## src/rtl/fir_coef_loader_pkg.sv

```systemverilog
// Shared FIR definitions: loader FSM encoding and default datapath sizing.
package fir_coef_loader_pkg;

  localparam int unsigned NTAPS_DEF      = 21;
  localparam int unsigned COEF_W_DEF     = 16;
  localparam int unsigned SETTLE_CYC_DEF = 21;
  localparam int unsigned LOAD_CNT_W     = 5;

  typedef enum logic [1:0] {
    ST_IDLE   = 2'd0,
    ST_LOAD   = 2'd1,
    ST_SETTLE = 2'd2,
    ST_DONE   = 2'd3
  } fir_state_t;

  // Settle counter width; a zero-length settle still needs a 1-bit counter.
  function automatic int unsigned settle_w(input int unsigned n);
    return (n == 0) ? 1 : $clog2(n + 1);
  endfunction

endpackage

```

## src/rtl/fir_coef_loader_if.sv

```systemverilog
// Valid/ready coefficient stream feeding the loader.
interface fir_coef_loader_if
  import fir_coef_loader_pkg::*;
#(
  parameter int unsigned COEF_W = COEF_W_DEF
) ();

  logic [COEF_W-1:0] s_data;
  logic              s_valid;
  logic              s_ready;

  modport master (output s_data, output s_valid, input  s_ready);
  modport slave  (input  s_data, input  s_valid, output s_ready);

endinterface

```

## src/rtl/fir_coef_loader.sv

```systemverilog
// Loads NTAPS coefficients into the FIR coefficient chain, then holds mute
// for one delay-line flush before reporting completion.
module fir_coef_loader
  import fir_coef_loader_pkg::*;
#(
  parameter int unsigned NTAPS      = NTAPS_DEF,
  parameter int unsigned COEF_W     = COEF_W_DEF,
  parameter int unsigned SETTLE_CYC = SETTLE_CYC_DEF
) (
  input  logic                  clk,
  input  logic                  reset_n,
  input  logic                  start,
  input  logic                  abort,
  fir_coef_loader_if.slave      s,
  output logic [COEF_W-1:0]     coef_out,
  output logic                  coef_shift,
  output logic                  mute,
  output logic                  busy,
  output logic [LOAD_CNT_W-1:0] load_count,
  output logic                  done,
  output logic                  aborted
);

  localparam int unsigned          SW          = settle_w(SETTLE_CYC);
  localparam logic [LOAD_CNT_W-1:0] NTAPS_CNT  = LOAD_CNT_W'(NTAPS);
  localparam logic [LOAD_CNT_W-1:0] LAST_CNT   = LOAD_CNT_W'(NTAPS - 1);
  localparam logic [SW-1:0]         SETTLE_LAST =
    SW'((SETTLE_CYC == 0) ? 0 : SETTLE_CYC - 1);

  fir_state_t              state_q, state_d;
  logic [SW-1:0]           settle_q, settle_d;
  logic [COEF_W-1:0]       coef_d;
  logic                    shift_d, mute_d, busy_d, done_d, aborted_d;
  logic [LOAD_CNT_W-1:0]   cnt_d;
  logic                    xfer;

  assign s.s_ready = (state_q == ST_LOAD);
  assign xfer      = s.s_valid && (state_q == ST_LOAD);

  // Next state and next registered outputs.
  always_comb begin
    state_d   = state_q;
    settle_d  = settle_q;
    coef_d    = coef_out;
    shift_d   = 1'b0;
    cnt_d     = load_count;
    aborted_d = 1'b0;

    case (state_q)
      ST_IDLE: begin
        if (start && !abort) begin
          state_d = ST_LOAD;
          cnt_d   = '0;
        end
      end
      ST_LOAD: begin
        if (abort) begin
          // A word arriving with abort is dropped, not shifted or counted.
          state_d   = ST_IDLE;
          aborted_d = 1'b1;
        end else if (xfer) begin
          shift_d = 1'b1;
          coef_d  = s.s_data;
          if (load_count < NTAPS_CNT) cnt_d = load_count + LOAD_CNT_W'(1);
          if (load_count >= LAST_CNT) begin
            settle_d = '0;
            state_d  = (SETTLE_CYC == 0) ? ST_DONE : ST_SETTLE;
          end
        end
      end
      ST_SETTLE: begin
        if (abort) begin
          state_d   = ST_IDLE;
          aborted_d = 1'b1;
        end else if (settle_q == SETTLE_LAST) begin
          state_d = ST_DONE;
        end else begin
          settle_d = settle_q + SW'(1);
        end
      end
      ST_DONE: state_d = ST_IDLE;
      default: state_d = ST_IDLE;
    endcase

    busy_d = (state_d == ST_LOAD) || (state_d == ST_SETTLE);
    mute_d = busy_d;
    done_d = (state_d == ST_DONE);
  end

  // State and output registers.
  always_ff @(posedge clk or negedge reset_n) begin
    if (!reset_n) begin
      state_q    <= ST_IDLE;
      settle_q   <= '0;
      coef_out   <= '0;
      coef_shift <= 1'b0;
      mute       <= 1'b0;
      busy       <= 1'b0;
      load_count <= '0;
      done       <= 1'b0;
      aborted    <= 1'b0;
    end else begin
      state_q    <= state_d;
      settle_q   <= settle_d;
      coef_out   <= coef_d;
      coef_shift <= shift_d;
      mute       <= mute_d;
      busy       <= busy_d;
      load_count <= cnt_d;
      done       <= done_d;
      aborted    <= aborted_d;
    end
  end

endmodule

```

## src/flat_wrapper.sv

```systemverilog
// flat-port wrapper written by rule: the top's interface ports become plain ports
module fir_coef_loader_flat import fir_coef_loader_pkg::*;
#(
  parameter int unsigned NTAPS      = NTAPS_DEF,
  parameter int unsigned COEF_W     = COEF_W_DEF,
  parameter int unsigned SETTLE_CYC = SETTLE_CYC_DEF
)
  (clk, reset_n, start, abort, coef_out, coef_shift, mute, busy, load_count, done, aborted, s_s_data, s_s_valid, s_s_ready);
  fir_coef_loader_if #(.COEF_W(COEF_W)) s_i ();
  input  logic clk;
  input  logic reset_n;
  input  logic start;
  input  logic abort;
  output logic [COEF_W-1:0] coef_out;
  output logic coef_shift;
  output logic mute;
  output logic busy;
  output logic [LOAD_CNT_W-1:0] load_count;
  output logic done;
  output logic aborted;
  input wire logic [$bits(s_i.s_data)-1:0] s_s_data;
  input wire logic [$bits(s_i.s_valid)-1:0] s_s_valid;
  output wire logic [$bits(s_i.s_ready)-1:0] s_s_ready;
  assign s_i.s_data = s_s_data;
  assign s_i.s_valid = s_s_valid;
  assign s_s_ready = s_i.s_ready;
  fir_coef_loader #(.NTAPS(NTAPS), .COEF_W(COEF_W), .SETTLE_CYC(SETTLE_CYC)) u_core (.clk(clk), .reset_n(reset_n), .start(start), .abort(abort), .s(s_i), .coef_out(coef_out), .coef_shift(coef_shift), .mute(mute), .busy(busy), .load_count(load_count), .done(done), .aborted(aborted));
endmodule
```

## config.mk

```make
export PLATFORM = ihp-sg13g2
export DESIGN_NAME = fir_coef_loader_flat
export DESIGN_NICKNAME = d
export VERILOG_FILES = /design/src/rtl/fir_coef_loader_pkg.sv /design/src/rtl/fir_coef_loader_if.sv /design/src/rtl/fir_coef_loader.sv /design/src/flat_wrapper.sv
export SDC_FILE = /design/constraint.sdc
export NUM_CORES = 1
export LEC_CHECK = 0
export ABC_AREA = 1
export ABC_CLOCK_PERIOD_IN_PS = 1200
export BUFFER_PORTS_ARGS = -buffer_cell sg13g2_buf_2
export CORE_MARGIN = 24
export CORE_UTILIZATION = 35
export CTS_CLUSTER_DIAMETER = 150
export DETAILED_ROUTE_END_ITERATION = 12
export HOLD_SLACK_MARGIN = 0.02
export PLACE_DENSITY_LB_ADDON = 0.12
export SYNTH_ARGS = -nofsm -noshare
export SYNTH_HDL_FRONTEND = slang
export SYNTH_SLANG_ARGS = --single-unit
export TNS_END_PERCENT = 5
```

## constraint.sdc

```tcl
create_clock -name clk -period 1.2 [get_ports clk]
set_input_delay 0.12 -clock clk [delete_from_list [all_inputs] [get_ports clk]]
set_output_delay 0.12 -clock clk [all_outputs]
set_load 0.05 [all_outputs]
```

# ---- After elaboration in Yosys (flattened, before gate mapping)
# Index checks and enable logic that the tools add are counted.
dict set report classes {
  n_addsub 2
  mux 23
  n_eq_ne 14
  n_reduce_logical 11
  order_cmp 2
  bitwise_logic 1
}
# operator count
set op_table {}
lappend op_table {{$mux 5} 9}
lappend op_table {{$pmux 5 s2} 2}
lappend op_table {{$mux 2} 6}
lappend op_table {{$add 5x1->5 const B} 2}
lappend op_table {{$eq 2x2->1 const B} 4}
lappend op_table {{$ne 2x1->1 const B} 4}
lappend op_table {{$pmux 2 s4} 1}
lappend op_table {{$ne 2x2->1 const B} 3}
lappend op_table {{$reduce_and 6->1} 1}
lappend op_table {{$eq 5x5->1 const B} 1}
lappend op_table {{$ge 5x5->1 const B} 1}
lappend op_table {{$lt 5x5->1 const B} 1}
lappend op_table {{$mux 1} 5}
lappend op_table {{$reduce_and 5->1} 1}
lappend op_table {{$eq 2x1->1 const B} 2}
lappend op_table {{$reduce_bool 2->1} 2}
lappend op_table {{$reduce_and 3->1} 1}
lappend op_table {{$logic_and 1x1->1} 2}
lappend op_table {{$logic_not 2->1} 1}
lappend op_table {{$reduce_or 2->1} 1}
lappend op_table {{$logic_not 1->1} 1}
lappend op_table {{$logic_or 1x1->1} 1}
lappend op_table {{$not 1->1} 1}
dict set report word_totals {
  register_bits 32
  word_cells 61
  out_inout_bits 27
}

# ---- Logic depth before layout (Yosys ltp)
# Gate-level depths: netlist (run 1).
dict set report logic_depth {
  ltp_word 7
  depth_mapped 9
}

# ---- Worst setup path before layout (run 1)
# No wires, ideal clock.
dict set report synth_path {
  path_type {register -> register}
  from {reg u_core.state_q[1]}
  to {reg u_core.load_count[3]}
  required_ps 1082
  slack_ps 229
  period_less_slack_ps 971
  setup_ps 118
  n_path_buf 0
  path_stages_with_launch 10
  arrival_time_ps 852
  cell_sequence {dfrbpq_1 -> inv_4 -> nand2_2 -> inv_1 -> nand2_1 -> nor2b_1 -> nor2_2 -> inv_1 -> nand2_1 -> nand2_1}
}
dict set report synth_via {
  elab_chain_len 4
  elab_cells_between_ends 10
}
# item line
set synth_lines {}
lappend synth_lines {{start: declaration} fir_coef_loader.sv:30} ;# fir_state_t state_q, state_d;
lappend synth_lines {{start signal: assignment} fir_coef_loader.sv:103} ;# state_q <= state_d;
lappend synth_lines {{$eq 2x1->1 (*)} --}
lappend synth_lines {{via s_s_ready} flat_wrapper.sv:23} ;# output wire logic [$bits(s_i.s_ready)-1:0] s_s_ready;
lappend synth_lines {{$logic_and 1x1->1} fir_coef_loader.sv:38} ;# assign xfer = s.s_valid && (state_q == ST_LOAD);
lappend synth_lines {{$ne 2x1->1 (no source line)} --}
lappend synth_lines {{$reduce_and 5->1 (no source line)} --}
lappend synth_lines {{end signal: assignment} fir_coef_loader.sv:109} ;# load_count <= cnt_d;
lappend synth_lines {{end: declaration} fir_coef_loader.sv:19} ;# output logic [LOAD_CNT_W-1:0] load_count,
# The timed path passes the listed nets; every way through them passes the cells marked *.
# A chain may end at the register's enable or synchronous reset.

# ---- Worst setup path in the final report (run 1)
dict set report layout_path {
  from {reg u_core.state_q[1]}
  to {reg u_core.mute}
}
dict set report layout_via {
  elab_chain_len 7
  elab_cells_between_ends 15
}
# item line
set layout_lines {}
lappend layout_lines {{$eq 2x1->1} {fir_coef_loader.sv:38, fir_coef_loader.sv:49}}
lappend layout_lines {{$logic_and 1x1->1} fir_coef_loader.sv:38}
lappend layout_lines {{$mux 2} fir_coef_loader.sv:61} ;# end else if (xfer) begin
lappend layout_lines {{$mux 2} fir_coef_loader.sv:57} ;# if (abort) begin
lappend layout_lines {{$pmux 2 s4 (*)} fir_coef_loader.sv:49} ;# case (state_q)
lappend layout_lines {{via u_core.state_d[0]} fir_coef_loader.sv:30}
lappend layout_lines {{$eq 2x1->1 / $eq 2x2->1 (equally long branches)} fir_coef_loader.sv:85} ;# busy_d = (state_d == ST_LOAD) || (state_d == ST_SETTLE);
lappend layout_lines {{$logic_or 1x1->1 (*)} fir_coef_loader.sv:85}
lappend layout_lines {{via u_core.busy_d} fir_coef_loader.sv:33} ;# logic shift_d, mute_d, busy_d, done_d, aborted_d;
lappend layout_lines {{end signal: assignment} fir_coef_loader.sv:107} ;# mute <= mute_d;
lappend layout_lines {{end: declaration} fir_coef_loader.sv:17} ;# output logic mute,
# Marks and branches as above.

==> results of run 1 <==
[cell type report]
type | instances | area (µm²)
sequential | 32 | 1570
clock buffer | 9 | 131
fill | 457 | 4030
timing repair buffer | 56 | 492
multi-input combinational | 103 | 1030
inverter | 16 | 94.3
[registers in the layout, indices dropped and copies added, names as in the netlist]
register and flops:
u_core.done 1, u_core.settle_q 5, u_core.coef_out 16, u_core.aborted 1, u_core.state_q 2, u_core.mute 1
u_core.coef_shift 1, u_core.load_count 5
[worst min path at each step]
stage               slack, ns                 from                  end
floorplan                0.22              reset_n       u_core.aborted
global route             0.07          s_s_data[0]   u_core.coef_out[0]
global placement         0.30   u_core.settle_q[3]   u_core.settle_q[3]
detailed placement       0.31  u_core.coef_out[12]  u_core.coef_out[12]
finish                   0.09         s_s_data[15]  u_core.coef_out[15]
CTS                      0.08         s_s_data[15]  u_core.coef_out[15]
[stage by stage]
step | instances | util, %
after CTS | 216 | 45.1
final | 216 | 45.1
after detailed placement | 207 | 43.4
after floorplan | 154 | -
after global routing | 216 | 45.1
after global placement | 207 | 43.4
[where the power goes]
group          total, µW  switching, µW  internal (µW)
Clock                516            242            273
Combinational        722            477            245
Sequential          1760           68.2           1690
Total               2990            787           2210
[cells by family after synthesis]
| logic type | share of synthesized area [%] |
|---|---|
| XOR/XNOR | 1.06 |
| multiplexers | 11.0 |
| buffers and inverters | 5.42 |
| AND/OR/NAND/NOR | 22.7 |
| AO/OA/AOI/OAI | 2.71 |
| flip-flops | 57.1 |
[cells in the mapped netlist, drive strengths merged]
cell,count
nor2,19
xnor2,2
nand2b,2
a22oi,1
nor3,6
buf,3
a21oi,5
nor2b,3
inv,16
nand3,4
nand2,41
mux2,16
nand4,1
nand3b,1
dfrbpq,32
o21ai,2
[per-layer routing]
layer / GRT usage (%) / routed length (µm)
Metal5: 0 / 0
Metal4: 0 / 21
Metal3: 7.45 / 2670
Metal2: 9.13 / 2650
==> metrics, run 1 <==
commonest non-fill, non-tap cell in the layout=buf_2; worst r2r dst=u_core.mute; Period minus WS final=1.04 ns; Stages on worst setup path=9; register area share after synthesis=57.1%; Routed WL per cell=24.7 µm; Overflow after GRT=0; global-route wire length before repair=7900 µm; fmax=962 MHz; reg2reg setup slack=0.16 ns; Slew HR=91.3%; Max rail drop VDD=0.00388 V; Worst Hold Class=in2reg; total track usage=4.11%; Clock transition at path regs=0.04 ns; num ports=48; CP max stage cell=dfrbpq_1; Initial DRC Count=73; final setup violation count=0; hold depth=2; CTS Hold Buffers Added=0; Worst-Skew Late Latency=0.22 ns; Die ar.=18,700 µm²; startpoint types=flip-flop; crit path DAT=1.14 ns; antenna violations before repair=0; syn_area_per_cell=17.8 µm²; Area contributors post-synth=dfrbpq_1 57%, nand2_1 9.8%, mux2_1 5.9%, mux2_2 5.1%, nor2_1 4.0%; worst slack, placed=0.151 ns; CTS tree=built; detailed placement HPWL=4310 µm; clock skew=0.00436 ns; Lkg Pwr=0.265 µW; Final Max Slew Viols=0; Final WS setup=0.161 ns; Area after DPL=3180 µm²; Final Hold Viols=0; status=finished, final reports clean; Min Hold Slack=0.0912 ns; max cap viols=0; final WL=5340 µm; htree depth=3; DR vias=1,157; Core Box Area=7340 µm²; PortBufs=47; worst setup path start=u_core.state_q[1]; Cell Chain, Critical Path=inv_4 > nand2_2 > buf_1 > nor3_1 > nand2_1 > nand2_1 > nand2_1 > nand2_1 > nand2_1; CTS Buf Count=9; Root Buffer=buf_4; Yosys top cell area share=57.1%; actual slew at the worst max-slew pin=0.218 ns; vias in the first global route=1,220; postcts setup bufs=0; max-fanout violation count=0; most frequent cells in the layout=47 x buf_2, 37 x nand2_1, 32 x dfrbpq_1, 15 x nor2_1, 14 x inv_1; post-route design area=3310 µm²; clk sinks=32; Area Growth Syn to Fin=20.7%; yosys warns=1; Critical Path Fanout Max=6; Worst setup EP type=flip-flop; Initial Utilization=37.4%; drc violations=0; syn_nets=175; r2r worst-path depth=9; post-synthesis register bit count=32; largest net degree at the start of global routing=9; critical register-to-register path startpoint=u_core.state_q[1]; post_cts resized=0; CP endpoint=u_core.mute; delay of the slowest cell on the worst path=0.21 ns; layout cell share with drive strength beyond 1=33.8%; # nets final=239; Crit path max-delay family=simple AND/OR/NAND/NOR gates; die height=137 µm; Post-Syn Area=2750 µm²; Distinct cells, synth=22; Rows=22; Ant. Diodes=0; CP bufs+invs=2; Die W=137 µm; via/cell ratio=5.36; antenna viol nets, final=0; largest area contributor in the netlist=dfrbpq_1; Detailed Routing Iterations Pass 1=3; CP Class=reg2reg; Worst Path Required=1.30 ns; total power=2990 µW; Clock Path Buffers=2; PwrDens=903 nW/µm²; Tapcell Cnt=0; cell count after synthesis=154; routability congestion estimate=0.517; most used cell, CP=nand2_1; RSZ-0062 raised after global routing=false; setup TNS=0 ns; period utilization=86.6%
No activity file was read; power rests on OpenSTA's default activity.
==> run 2: changes to the inputs <==
--- a/config.mk
+++ b/config.mk
@@ -13,7 +13,6 @@
 export CTS_CLUSTER_DIAMETER = 150
 export DETAILED_ROUTE_END_ITERATION = 12
 export HOLD_SLACK_MARGIN = 0.02
-export PLACE_DENSITY_LB_ADDON = 0.12
 export SYNTH_ARGS = -nofsm -noshare
 export SYNTH_HDL_FRONTEND = slang
 export SYNTH_SLANG_ARGS = --single-unit
==> run 2 against run 1 <==
  * Clock skew about the same
  * Largest power group unchanged
  * Routed wire length decreased by 5.9%
  * Largest cell class unchanged
  * Core utilization is 0.15 points higher
  * Global-route usage down 0.31 points
==> metrics, run 2 (synthesis results as in run 1) <==
status=finished, final reports clean; Initial DRC Count=30 (-59%); Core Box Area=7340 µm² (unchanged); Overflow after GRT=0 (unchanged); fmax=973 MHz (+1.2%); max-fanout violation count=0 (unchanged); Max rail drop VDD=0.00341 V (-12%); number of flip-flops in the largest register=16 (unchanged); Initial Utilization=37.4% (unchanged); total power=2990 µW (-0.23%); Final Hold Viols=0 (unchanged); routability congestion estimate=0.548 (+6.0%); Ant. Diodes=0 (unchanged); post-route non-filler standard cell count=216 (unchanged); vias in the first global route=1,249 (+2.4%); CP Class=reg2reg; Worst setup EP type=flip-flop; crit path DAT=1.13 ns (about the same); htree depth=3 (unchanged); Root Buffer=buf_4; antenna violations before repair=0 (unchanged); Critical Path Fanout Max=6 (unchanged); Worst-Skew Late Latency=0.22 ns (about the same); reg2reg setup slack=0.17 ns (about the same); post_cts resized=0 (unchanged); Area Growth Syn to Fin=21.1%; CTS Buf Count=9 (unchanged); clock skew=0.00414 ns (-0.000225 ns); Final Core Density=45.3% (+0.15 points); clock share of power=17.0% (-0.2 points); dpl cells=207 (unchanged); startpoint types=flip-flop; hold depth=2 (unchanged); actual slew at the worst max-slew pin=0.225 ns (+0.00725 ns); DR vias=1,138 (-1.6%); largest net degree at the start of global routing=9 (unchanged); final setup violation count=0 (unchanged); # nets final=239 (unchanged); Rows=22 (unchanged); max cap viols=0 (unchanged); num ports=48 (unchanged); PortBufs=47 (unchanged); clk sinks=32 (unchanged); commonest non-fill, non-tap cell in the layout=buf_2; postcts setup bufs=0 (unchanged); Slew HR=91.0% (-0.29 points); Routed WL per cell=23.3 µm (-5.9%); antenna viol nets, final=0 (unchanged); biggest regs=u_core.coef_out: 16 flops, u_core.load_count: 5 flops, u_core.settle_q: 5 flops; part of the power in registers=58.7% (about the same); Lkg Pwr=0.267 µW (+0.90%); Worst Hold Class=in2reg; setup TNS=0 ns (unchanged); Biggest register=u_core.coef_out; Clock Path Buffers=2 (unchanged); PwrDens=898 nW/µm² (-0.56%); most frequent cells in the layout=49 x buf_2, 37 x nand2_1, 32 x dfrbpq_1, 15 x nor2_1, 14 x inv_1; Detailed Routing Iterations Pass 1=4 (+1); total track usage=3.79% (-0.31 points); die height=137 µm (unchanged); RSZ-0062 raised after global routing=false; period utilization=85.6% (-1.0 points); Filler cells=446 (-2.4%); global-route wire length before repair=7560 µm (-4.3%); Period minus WS final=1.03 ns (-0.0121 ns); switching part of the total=26.1% (-0.23 points); drc violations=0 (unchanged); r2r worst-path depth=7 (-2); Clock transition at path regs=0.04 ns (about the same); CTS tree=built; Die ar.=18,700 µm² (unchanged); layout cell share with drive strength beyond 1=35.2% (+1.4 points); Tapcell Cnt=0 (unchanged); Logic pwr share=24.3% (+0.2 points); sw power=778 µW (-1.1%); Die W=137 µm (unchanged); Final Max Slew Viols=0 (unchanged); Power Internal=2210 µW (about the same); Worst Path Required=1.30 ns (about the same); detailed placement HPWL=4110 µm (-4.4%); final WL=5020 µm (-5.9%); CTS Hold Buffers Added=0 (unchanged); via/cell ratio=5.27 (-1.6%)
==> run 2: cell types whose count changed in the layout (fill, tap and decap cells not counted) <==
cell and change:
buf_2 +2, buf_1 -3, buf_4 +1
==> run 2: path summary, 6_finish.rpt <==
check / start / endpoint
worst max register to register: u_core.state_q[1] / u_core.settle_q[1]
worst max-delay path: u_core.state_q[1] / u_core.settle_q[1]
min in group asynchronous: reset_n / u_core.coef_out[14]
max in group asynchronous: reset_n / u_core.coef_out[4]
worst min-delay path: s_s_data[12] / u_core.coef_out[12]
worst min register to register: u_core.coef_out[7] / u_core.coef_out[7]
==> run 2: power groups by stage <==
stage               clock network, µW  registers (µW)  logic, µW
global route                      558            1770        768
finish                            506            1750        727
detailed placement                  0            1770        736
CTS                               516            1760        740
global placement                    0            1760        740
floorplan                           0            2070        196
==> run 2: per-layer routing <==
layer | wire, µm | GRT usage [%] | vias up
Metal2 | 2200 | 7.90 | 489
Metal5 | 0 | 0 | -
Metal1 | - | - | 645
Metal3 | 2810 | 7.29 | 4
Metal4 | 10 | 0 | 0
==> run 2: worst max-delay path: stages (launching register included) <==
cell and delay [ns]:
dfrbpq_1 0.21, inv_4 0.04, nand2_2 0.10, buf_1 0.15, a21oi_1 0.13, nand2b_1 0.17
nand2_1 0.07, nand2_1 0.04
==> run 2: stage by stage <==
stage                     area, µm²  setup slack, ns  hold WS [ns]
after global placement         3200            0.211         0.299
after CTS                      3330            0.167        0.0930
after global routing           3330           0.0572        0.0786
final                          3330            0.173        0.0978
after detailed placement       3200            0.187         0.311
after floorplan                2750            0.229         0.217
==> run 2: layout make-up <==
cell class	count	area, µm²	area share (%)
sequential	32	1570	47.1
multi-input combinational	103	1030	31.0
timing repair buffer	56	503	15.1
clock buffer	9	131	3.93
inverter	16	94.3	2.84
==> run 3: changes to the inputs <==
--- a/config.mk
+++ b/config.mk
@@ -6,7 +6,7 @@
 export NUM_CORES = 1
 export LEC_CHECK = 0
 export ABC_AREA = 1
-export ABC_CLOCK_PERIOD_IN_PS = 1200
+export ABC_CLOCK_PERIOD_IN_PS = 1140
 export BUFFER_PORTS_ARGS = -buffer_cell sg13g2_buf_2
 export CORE_MARGIN = 24
 export CORE_UTILIZATION = 35
==> constraint.sdc (replaced) <==
create_clock -name clk -period 1.14 [get_ports clk]
set_input_delay 0.114 -clock clk [delete_from_list [all_inputs] [get_ports clk]]
set_output_delay 0.114 -clock clk [all_outputs]
set_load 0.05 [all_outputs]
==> run 3 against run 2 <==
  * Clock-buffer cell count unchanged
  * Final cell count increased by 1.4%
  * Flip-flop and latch count stayed put
  * Power grew 5.2%
  * Die area stayed put
  * Clock skew is 0.0014 ns lower
  * Critical endpoint is now u_core.settle_q[0]
==> metrics, run 3 (synthesis results as in run 1) <==
Final WS setup=0.139 ns (-0.0334 ns); routability congestion estimate=0.561 (+2.3%); drc violations=0 (unchanged); number of flip-flops in the largest register=16 (unchanged); Die ar.=18,700 µm² (unchanged); Max rail drop VDD=0.00613 V (+80%); critical register-to-register path startpoint=u_core.state_q[1]; detailed placement HPWL=4050 µm (-1.6%); total track usage=3.84% (+0.044 points); Root Buffer=buf_4; worst setup path start=u_core.state_q[1]; clock skew=0.00271 ns (-0.00143 ns); final setup violation count=0 (unchanged); most frequent cells in the layout=47 x buf_2, 37 x nand2_1, 32 x dfrbpq_1, 15 x nor2_1, 14 x inv_1; Clock transition at path regs=0.04 ns (about the same); Clock Path Buffers=2 (unchanged); crit path DAT=1.10 ns (-0.03 ns); antenna viol nets, final=0 (unchanged); htree depth=3 (unchanged); Overflow after GRT=0 (unchanged); CP endpoint=u_core.settle_q[0]; final WL=5040 µm (+0.36%); postcts setup bufs=0 (unchanged); commonest non-fill, non-tap cell in the layout=buf_2; layout cell share with drive strength beyond 1=33.3% (-1.9 points); Worst Path Required=1.24 ns (-0.06 ns); Worst setup EP type=flip-flop; Worst-Skew Late Latency=0.21 ns (about the same); Initial Utilization=37.4% (unchanged); Period minus WS final=1.00 ns (-0.0266 ns); reg2reg setup slack=0.14 ns (-0.03 ns); worst r2r dst=u_core.settle_q[0]; DR vias=1,148 (+0.88%); biggest regs=u_core.coef_out: 16 flops, u_core.load_count: 5 flops, u_core.settle_q: 5 flops; antenna violations before repair=0 (unchanged); CP Class=reg2reg; fmax=999 MHz (+2.7%); Initial DRC Count=72 (+140%); PortBufs=47 (unchanged); Slew HR=90.9% (-0.14 points); largest net degree at the start of global routing=9 (unchanged); vias in the first global route=1,288 (+3.1%); CTS Hold Buffers Added=0 (unchanged); Die W=137 µm (unchanged); Final Hold Viols=0 (unchanged); worst slack, placed=0.155 ns (-0.0322 ns); status=finished, final reports clean; setup TNS=0 ns (unchanged); # nets final=242 (+1.3%); via/cell ratio=5.24 (-0.50%); global-route wire length before repair=7620 µm (+0.85%); Biggest register=u_core.coef_out; r2r worst-path depth=7 (unchanged); Final Max Slew Viols=0 (unchanged); CTS tree=built; startpoint types=flip-flop; max-fanout violation count=0 (unchanged); Rows=22 (unchanged); actual slew at the worst max-slew pin=0.229 ns (+0.00343 ns); max cap viols=0 (unchanged); Tapcell Cnt=0 (unchanged); PwrDens=941 nW/µm² (+4.8%); Routed WL per cell=23.0 µm (-1.0%); Worst Hold Class=in2reg; RSZ-0062 raised after global routing=false; Detailed Routing Iterations Pass 1=4 (unchanged); Lkg Pwr=0.266 µW (-0.62%); num ports=48 (unchanged); die height=137 µm (unchanged); Critical Path Fanout Max=6 (unchanged); Ant. Diodes=0 (unchanged); post_cts resized=0 (unchanged); clk sinks=32 (unchanged); Area Growth Syn to Fin=21.5%; Core Box Area=7340 µm² (unchanged); period utilization=87.8% (+2.2 points); CTS Buf Count=9 (unchanged)
[run 3: cell count changes in the layout (fill, tap and decap cells not counted)]
cell   before  now
buf_1       6   12
buf_2      49   47
buf_4      10    9
[run 3: worst min path at each step]
stage	endpoint	slack [ns]	depth (start not counted)	startpoint
final	u_core.coef_out[15]	0.09	2	s_s_data[15]
after global routing	u_core.coef_out[15]	0.07	2	s_s_data[15]
after CTS	u_core.coef_out[7]	0.08	2	s_s_data[7]
after detailed placement	u_core.settle_q[3]	0.30	2	u_core.settle_q[3]
after global placement	u_core.settle_q[3]	0.30	2	u_core.settle_q[3]
after floorplan	u_core.aborted	0.21	0	reset_n
[run 3: area by class of cell]
cell class	instances	area, µm²
fillers	450	4010
flip-flops and latches	32	1570
multi-input cells	103	1030
repair buffers	59	513
clock buffers	9	131
inverters	16	94.3
[run 3: routing by layer]
metal   GRT usage (%)  wire, µm
Metal3           7.72      2850
Metal4              0        23
Metal2           7.54      2170
Metal5              0         0
[run 3: critical path, cell delays in order (launching register included)]
cell and delay, ns:
dfrbpq_1 0.21, inv_4 0.04, nand2_2 0.09, buf_1 0.14, a21oi_1 0.12, nand2b_1 0.17, nand2_1 0.08, nand2_1 0.05
[run 3: per-stage QoR]
stage	instance area (µm²)	hold slack, ns	cells	util [%]	total power, µW
CTS	3340	0.0794	219	45.4	3170
floorplan	2750	0.211	154	-	2390
finish	3340	0.0905	219	45.4	3140
global route	3340	0.0686	219	45.4	3270
detailed placement	3210	0.302	210	43.7	2640
global placement	3210	0.301	210	43.7	2640
[run 3: power breakdown]
part | switching [µW] | internal, µW
clock network | 240 | 288
registers | 67.6 | 1780
logic | 507 | 261
total | 815 | 2330
